### src/rtl/lcd_bus_receiver.sv
// HD44780-style 8-bit LCD bus snooper: synchronizes the asynchronous bus, decodes
// commands and data writes, and mirrors the 2x16 character buffer for readback.
module lcd_bus_receiver #(
    parameter int SYNC_STAGES = 2
) (
    input  logic       CLK,
    input  logic       RST,
    input  logic       RS,
    input  logic       EN_IN,
    input  logic [7:0] data_LCD,
    input  logic [4:0] rd_addr,
    input  logic       clr_err,
    output logic [7:0] rd_data,
    output logic [4:0] cursor,
    output logic       disp_on,
    output logic       busy,
    output logic       wr_pulse,
    output logic       err_ovf,
    output logic       err_addr
);

    typedef enum logic {
        IDLE,
        FILL
    } state_t;

    // Synchronizer chains, one per bus signal, all the same depth so they stay aligned.
    logic [SYNC_STAGES-1:0] rs_chain;
    logic [SYNC_STAGES-1:0] en_chain;
    logic [7:0]             data_chain [SYNC_STAGES];

    logic       rs_s;
    logic       en_s;
    logic [7:0] data_s;

    logic       en_d;
    logic       rs_d;
    logic [7:0] data_d;
    logic       detect;

    logic       xfer_valid;
    logic       xfer_rs;
    logic [7:0] xfer_data;

    state_t     state;
    state_t     state_next;
    logic [4:0] fill_idx;
    logic [4:0] fill_idx_next;
    logic [4:0] cursor_next;
    logic       inc;
    logic       inc_next;
    logic       disp_next;
    logic       discard;
    logic       discard_next;
    logic       pulse_next;
    logic       set_ovf;
    logic       set_addr;
    logic       wr_en;
    logic [4:0] wr_idx;
    logic [7:0] wr_val;

    logic [7:0] mem [32];

    function automatic logic [4:0] step(input logic [4:0] c, input logic up);
        return up ? c + 5'd1 : c - 5'd1;
    endfunction

    assign rs_s   = rs_chain[SYNC_STAGES-1];
    assign en_s   = en_chain[SYNC_STAGES-1];
    assign data_s = data_chain[SYNC_STAGES-1];
    assign detect = en_d & ~en_s;
    assign busy   = (state == FILL);

    // NOTE: sequential state is assigned with <= so every flop samples pre-edge values.
    always_ff @(posedge CLK or negedge RST) begin
        if (!RST) begin
            rs_chain <= '0;
            en_chain <= '0;
            for (int i = 0; i < SYNC_STAGES; i++) data_chain[i] <= '0;
        end else begin
            rs_chain      <= {rs_chain[SYNC_STAGES-2:0], RS};
            en_chain      <= {en_chain[SYNC_STAGES-2:0], EN_IN};
            data_chain[0] <= data_LCD;
            for (int i = 1; i < SYNC_STAGES; i++) data_chain[i] <= data_chain[i-1];
        end
    end

    // Falling edge of synchronized EN; RS/data are taken from the cycle EN was still high.
    always_ff @(posedge CLK or negedge RST) begin
        if (!RST) begin
            en_d       <= 1'b0;
            rs_d       <= 1'b0;
            data_d     <= '0;
            xfer_valid <= 1'b0;
            xfer_rs    <= 1'b0;
            xfer_data  <= '0;
        end else begin
            en_d       <= en_s;
            rs_d       <= rs_s;
            data_d     <= data_s;
            xfer_valid <= detect;
            xfer_rs    <= rs_d;
            xfer_data  <= data_d;
        end
    end

    // NOTE: every output of this block gets a default first, so no latch can be inferred.
    always_comb begin
        state_next    = state;
        fill_idx_next = fill_idx;
        cursor_next   = cursor;
        inc_next      = inc;
        disp_next     = disp_on;
        discard_next  = discard;
        pulse_next    = 1'b0;
        set_ovf       = 1'b0;
        set_addr      = 1'b0;
        wr_en         = 1'b0;
        wr_idx        = cursor;
        wr_val        = xfer_data;

        case (state)
            IDLE: begin
                if (xfer_valid && xfer_rs) begin
                    if (!discard) begin
                        wr_en       = 1'b1;
                        pulse_next  = 1'b1;
                        cursor_next = step(cursor, inc);
                    end
                end else if (xfer_valid) begin
                    casez (xfer_data)
                        8'b1???????: begin
                            discard_next = 1'b0;
                            if (xfer_data[6:4] == 3'b000)
                                cursor_next = {1'b0, xfer_data[3:0]};
                            else if (xfer_data[6:4] == 3'b100)
                                cursor_next = {1'b1, xfer_data[3:0]};
                            else
                                set_addr = 1'b1;
                        end
                        8'b01??????: discard_next = 1'b1;
                        8'b001?????: ;
                        8'b0001????: begin
                            if (!xfer_data[3]) cursor_next = step(cursor, xfer_data[2]);
                        end
                        8'b00001???: disp_next = xfer_data[2];
                        8'b000001??: inc_next = xfer_data[1];
                        8'b0000001?: cursor_next = 5'd0;
                        8'b00000001: begin
                            state_next    = FILL;
                            fill_idx_next = 5'd0;
                            cursor_next   = 5'd0;
                            inc_next      = 1'b1;
                        end
                        default: ;
                    endcase
                end
            end
            FILL: begin
                wr_en         = 1'b1;
                wr_idx        = fill_idx;
                wr_val        = 8'h20;
                fill_idx_next = fill_idx + 5'd1;
                if (fill_idx == 5'd31) state_next = IDLE;
                // Anything arriving mid-fill, a repeated clear included, is dropped.
                if (xfer_valid) set_ovf = 1'b1;
            end
            default: state_next = IDLE;
        endcase
    end

    always_ff @(posedge CLK or negedge RST) begin
        if (!RST) begin
            state    <= IDLE;
            fill_idx <= '0;
            cursor   <= '0;
            inc      <= 1'b1;
            disp_on  <= 1'b0;
            discard  <= 1'b0;
            wr_pulse <= 1'b0;
            err_ovf  <= 1'b0;
            err_addr <= 1'b0;
        end else begin
            state    <= state_next;
            fill_idx <= fill_idx_next;
            cursor   <= cursor_next;
            inc      <= inc_next;
            disp_on  <= disp_next;
            discard  <= discard_next;
            wr_pulse <= pulse_next;
            // A new error event wins over a simultaneous clear.
            if (set_ovf)      err_ovf <= 1'b1;
            else if (clr_err) err_ovf <= 1'b0;
            if (set_addr)     err_addr <= 1'b1;
            else if (clr_err) err_addr <= 1'b0;
        end
    end

    // NOTE: the character memory has no reset; software clears it with command 0x01.
    always_ff @(posedge CLK) begin
        if (wr_en) mem[wr_idx] <= wr_val;
    end

    always_ff @(posedge CLK or negedge RST) begin
        if (!RST) rd_data <= '0;
        else      rd_data <= mem[rd_addr];
    end

endmodule

### config.mk
export PLATFORM = asap7
export DESIGN_NAME = lcd_bus_receiver
export DESIGN_NICKNAME = d
export VERILOG_FILES = /design/src/rtl/lcd_bus_receiver.sv
export SDC_FILE = /design/constraint.sdc
export NUM_CORES = 1
export LEC_CHECK = 0
export BUFFER_PORTS_ARGS = -buffer_cell BUFx2_ASAP7_75t_R
export CAP_MARGIN = 20
export CORE_MARGIN = 2
export CORE_UTILIZATION = 40
export CORNER = BC
export CTS_BUF_LIST = BUFx4_ASAP7_75t_R
export DETAILED_ROUTE_END_ITERATION = 7
export PLACE_DENSITY_LB_ADDON = 0.1
export RECOVER_POWER = 100
export REMOVE_ABC_BUFFERS = 1
export SETUP_SLACK_MARGIN = 2.0
export SYNTH_ARGS = -nofsm -noshare
export SYNTH_HDL_FRONTEND = slang
export SYNTH_SLANG_ARGS = --single-unit
### constraint.sdc
# times in ps, capacitances in fF
create_clock -name CLK -period 250 [get_ports CLK]
set_input_delay 50 -clock CLK [delete_from_list [all_inputs] [get_ports CLK]]
set_output_delay 50 -clock CLK [all_outputs]
set_load 1 [all_outputs]
* Word level (Yosys, flattened, before mapping)
Memory sizes are Yosys's and may differ from the RTL's. A register that Yosys moved wholly into a read port is not among the register bits.
Cells that the tools add are included.
** Storage, ports and cells
- Register bits after elaboration :: 57
- Bits in writable memories :: 256
- Bits of input ports :: 18
- Output and inout port bits :: 18
- Memories kept :: 1
** Memory list
- mem :: words 32, bits a word 8, rd ports 1, clocked after Yosys merged registers in 1, write ports 1, RTL line 62 : logic [7:0] mem [32];
** Cells by class
- $add $sub $neg :: 3
- Eq/ne operators :: 14
- Multiplexer cells :: 39
- Bitwise gates (word level) :: 4
- Reductions and logical operators :: 15
** Operators by type and width (count)
- 5-bit 2-to-1 mux :: 12
- 1-bit 2-to-1 mux :: 20
- 5-bit one-hot mux with 3 select lines :: 1
- 4-bit AND reduction :: 3
- 5-bit by 1-bit adder with 5-bit output (second input constant) :: 2
- 5-bit one-hot mux with 2 select lines :: 1
- 2-bit nonzero test :: 5
- 8-bit by 1-bit equality test with 1-bit output (second input constant) :: 1
- 8-bit 2-to-1 mux :: 1
- 1-bit one-hot mux with 2 select lines :: 4
- 7-bit by 1-bit equality test with 1-bit output (second input constant) :: 1
- 6-bit by 1-bit equality test with 1-bit output (second input constant) :: 1
- 2-bit != test (second input constant) :: 3
- 6-bit AND reduction :: 1
- 5-bit by 1-bit equality test with 1-bit output (second input constant) :: 1
- 5-bit equality test (second input constant) :: 1
- 5-bit by 1-bit subtractor with 5-bit output (second input constant) :: 1
- 4-bit by 1-bit equality test with 1-bit output (second input constant) :: 1
- 4-bit by 1-bit != test with 1-bit output (second input constant) :: 1
- 4-bit nonzero test :: 1
- 3-bit equality test (second input constant) :: 1
- 3-bit logical NOT :: 1
- 3-bit != test (second input constant) :: 1
- 1-bit NOT :: 3
- 7 further kinds :: 7

* Logic depth before layout (Yosys ltp)
- Word-level depth :: 8
- Mapped depth :: 9

* Worst setup path before layout
Ideal clock, no wire load.
- Path type :: flip-flop to flip-flop
- Start :: reg state, in the netlist busy
- End :: mem mem[23][5]
- Arrival time :: 218.0 ps
- Slack :: 16.9 ps
- Stages on the path, launching flop included :: 10
- Buffers on the path :: 4
- Cell sequence :: DFFASRHQNx1 > BUFx6f > AND2x4 > AO21x2 > BUFx6f > OR5x1 > BUFx6f > BUFx12f > NAND2x1 > OA21x2
** Between the ends
- Cells in the longest elaborated chain, start to end :: 4
** Ends and longest elaborated chain
- start: declaration :: RTL line 45 : state_t state;
- start signal: assignment :: RTL line 184 : state <= state_next;
- 1-bit NOT (no line)
- 1-bit one-hot mux with 2 select lines :: RTL line 122 : case (state)
- 1-bit 2-to-1 mux :: RTL line 201 : if (wr_en) mem[wr_idx] <= wr_val;
- 1-bit 2-to-1 mux (not written as such) :: RTL line 201
- end: declaration :: RTL line 62
Parallel ways exist; a longest one is shown, timed or not.

* Worst setup path after layout
- Start :: reg state, in the netlist busy
- End :: mem mem[7][1]
The elaborated chain is that of the path after synthesis.

==> results_dict.tcl <==
set metrics [dict create \
    status "finished, final reports clean" \
    area_growth_pct 6.645 \
    tightest_slew_ps 228.3 \
    grt_max_degree 64 \
    period_minus_slack_ps 245.1 \
    r2r_cells 7 \
    clk_latency_ps 75 \
    h-tree-depth 2 \
    fin_crit_sh 0.9805 \
    finClkSkew_ps 4.374 \
    cp_cell_sequence "BUFx6f > OR2x2 > OA31x2 > OR5x1 > BUFx3 > NAND2x1 > OA21x2" \
    route.detailed.drc 0 \
    critPathArrivalTime_ps 311 \
    place_ws_ps 9.599 \
    cap_violations 0 \
    start_kind "flop" \
    diodes 0 \
    peakVddDrop_v 0.003921 \
    power_w 0.005532 \
    core_um2 554.3 \
    fin_nets 1804 \
    portBuffers 35 \
    dr_total_vias 14510 \
    start_util 0.4037 \
    clk_path_buf_depth 3 \
    critPathLaunch "busy" \
    layout-drive-gt1-share 0.3213 \
    ys_seq_area_frac 0.4436 \
    hpwl_mm 2.954 \
    reg2reg_to "mem[7][1]" \
    die_h_um 27.65 \
    synth_ff_type "DFFHQNx1" \
    hold_viol 0 \
    synth_cell_type_count 40 \
    finalWeightedCongestion 0.5470 \
    io_pins 36 \
    p_leak_nw 146.3 \
    avgRoutedWirePerCell_um 2.320 \
    routed_via_density 7.250 \
    ys_ff_latch 321 \
    crit_required_ps 316 \
    fp.dieW_um 27.65 \
    grt_pass1_wl_mm 7.078 \
    design_area_um2 238.7 \
    crit_path_end_kind "flop" \
    cts_buffers 56 \
    cts-root-buf "BUFx4" \
    syn_inst 1677 \
    slew_headroom 0.2867 \
    postRouteAntennaNets 0 \
    path_class "reg -> reg" \
    r2r-start "busy" \
    fin_util 0.4306 \
    fp-row-count 87 \
    slew_viol_final 0 \
    crit_path_end "mem[7][1]" \
    hold_class "in -> async" \
    drt_first_pass_iters 4 \
    placed_area_um2 227.4 \
    synth-async-reset-ratio 0.2025 \
    yosysTopAreaCellShare 0.3336 \
    grt_pass1_vias 12810 \
    yosys_warnings 1 \
    fin_ws_ps 4.871 \
    yosysTopAreaCell "DFFHQNx1" \
    worstPathMaxFanout 17 \
    setup_viol 0 \
    drt_wl_total_mm 4.643 \
    synthTopCellsByArea "DFFHQNx1 33%, NAND2x1 11%, DFFASRHQNx1 11%" \
    grtUsageTotal 0.07190 \
    syn_area_per_cell_um2 0.1335 \
    power_per_cell_area_nw_per_um2 23180 \
    path_clk_slew_ps 13 \
    design.die.area_um2 764.7 \
    drt_iter0_drc 358 \
    placed_cells 1867 \
    rrSetupSlack_ps 5 \
    worst_path_largest_cell_delay_ps 53 \
    num-fill-cells 2795 \
    synth_area_um2 223.8 \
    fmax_mhz 4079 \
    overflow 0 \
    rsz0062_at_grt "false" \
    slowest_stage "DFFASRHQNx1" \
    finalNonFillerCells 2001 \
    clock_sinks 321 \
    cts_tree "done" \
]
-- area by class of cell --
type	instances	area (µm²)	area share
Clock buffer	90	9.185	0.03848
Sequential cell	321	99.29	0.4160
Clock inverter	9	0.4811	0.002016
Tap cell	174	5.074	0.02126
Timing Repair Buffer	126	11.37	0.04765
Tie cell	65	2.843	0.01191
Multi-Input combinational cell	1014	101.6	0.4255
Inverter	202	8.865	0.03714
-- registers in the layout (all words and copies together) (netlist names) --
name / cells
err_ovf: 1
wr_pulse: 1
mem: 256
data_s: 8
rs_d: 1
disp_on: 1
xfer_rs: 1
err_addr: 1
discard: 1
inc: 1
en_chain: 2
rd_data: 8
data_chain: 8
busy: 1
xfer_data: 8
rs_chain: 2
data_d: 8
cursor: 5
fill_idx: 5
en_d: 1
xfer_valid: 1
-- layer usage --
layer | track usage | wire [µm] | vias up
M3 | 0.1380 | 2157 | 536
M6 | 0 | 0 | 0
M4 | 0.02067 | 301 | 101
M5 | 0.01436 | 106 | 0
M2 | 0.1778 | 2077 | 8127
M1 | - | - | 5744
M7 | 0 | 0 | -
-- cell families after synthesis --
family          synth area share
compound gates            0.2167
flops                     0.4436
other cells            0.0001954
buf+inv                   0.1016
simple gates              0.2379
-- layout by cell type, fill, tap and decap left out, types with 71 or more instances in the layout --
cell type and count:
NAND2x1 287, DFFHQNx1 256, INVx1 204, OA21x2 147, OA211x2 131, NOR2x1 117, AO21x1 114, BUFx4 90
BUFx2 80, OR3x1 71
-- synthesized netlist by cell type, types with 13 or more instances --
| master | number |
|---|---|
| AND2x2 | 21 |
| AND5x2 | 16 |
| AO21x1 | 114 |
| AO21x2 | 13 |
| AO33x2 | 16 |
| BUFx2 | 82 |
| BUFx6f | 39 |
| DFFASRHQNx1 | 65 |
| DFFHQNx1 | 256 |
| INVx1 | 201 |
| NAND2x1 | 287 |
| NOR2x1 | 117 |
| OA211x2 | 131 |
| OA21x2 | 147 |
| OR3x1 | 71 |
| OR5x1 | 17 |
-- worst max-delay path: cells and delay by family (launching register included) --
kind                   cells  cell delay, ps
AND/OR/NAND/NOR            3              70
buffers and inverters      2              49
flip-flops                 1              53
AO/OA/AOI/OAI              2              51
-- metrics by stage --
step | hold slack [ps] | TNS [ps]
detailed placement | 31.05 | 0
CTS | 1.777 | 0
floorplan | 24.21 | -14684
global placement | 30.85 | 0
finish | 5.394 | 0
global route | 0.1326 | 0
-- where the power goes --
group	switching, W	internal, W
logic	0.000580	0.000686
registers	0.000241	0.00245
clock network	0.000715	0.000855
-- worst min path at each step --
stage	start	endpoint	slack (ps)	depth (start not counted)
3_5_place_dp	data_s[3]	data_d[3]	31	1
3_3_place_gp	data_s[2]	data_d[2]	31	1
4_1_cts	data_LCD[2]	data_chain[10]	2	4
6_report	RST	data_chain[8]	5	2
5_1_grt	RST	data_chain[8]	0.1	2
2_1_floorplan	RST	inc	24	0
-- what timing repair did --
item / CTS / global route
setup buffers: 1 / 0
hold buffers: 34 / 0
setup endpoints to repair: 1 / 1
pin swaps: 0 / 1
resized for setup: 1 / 0
gates cloned: 0 / 0
endpoints found under the hold margin: 40 / 0
Note: power is estimated with default switching activity, not from simulation.
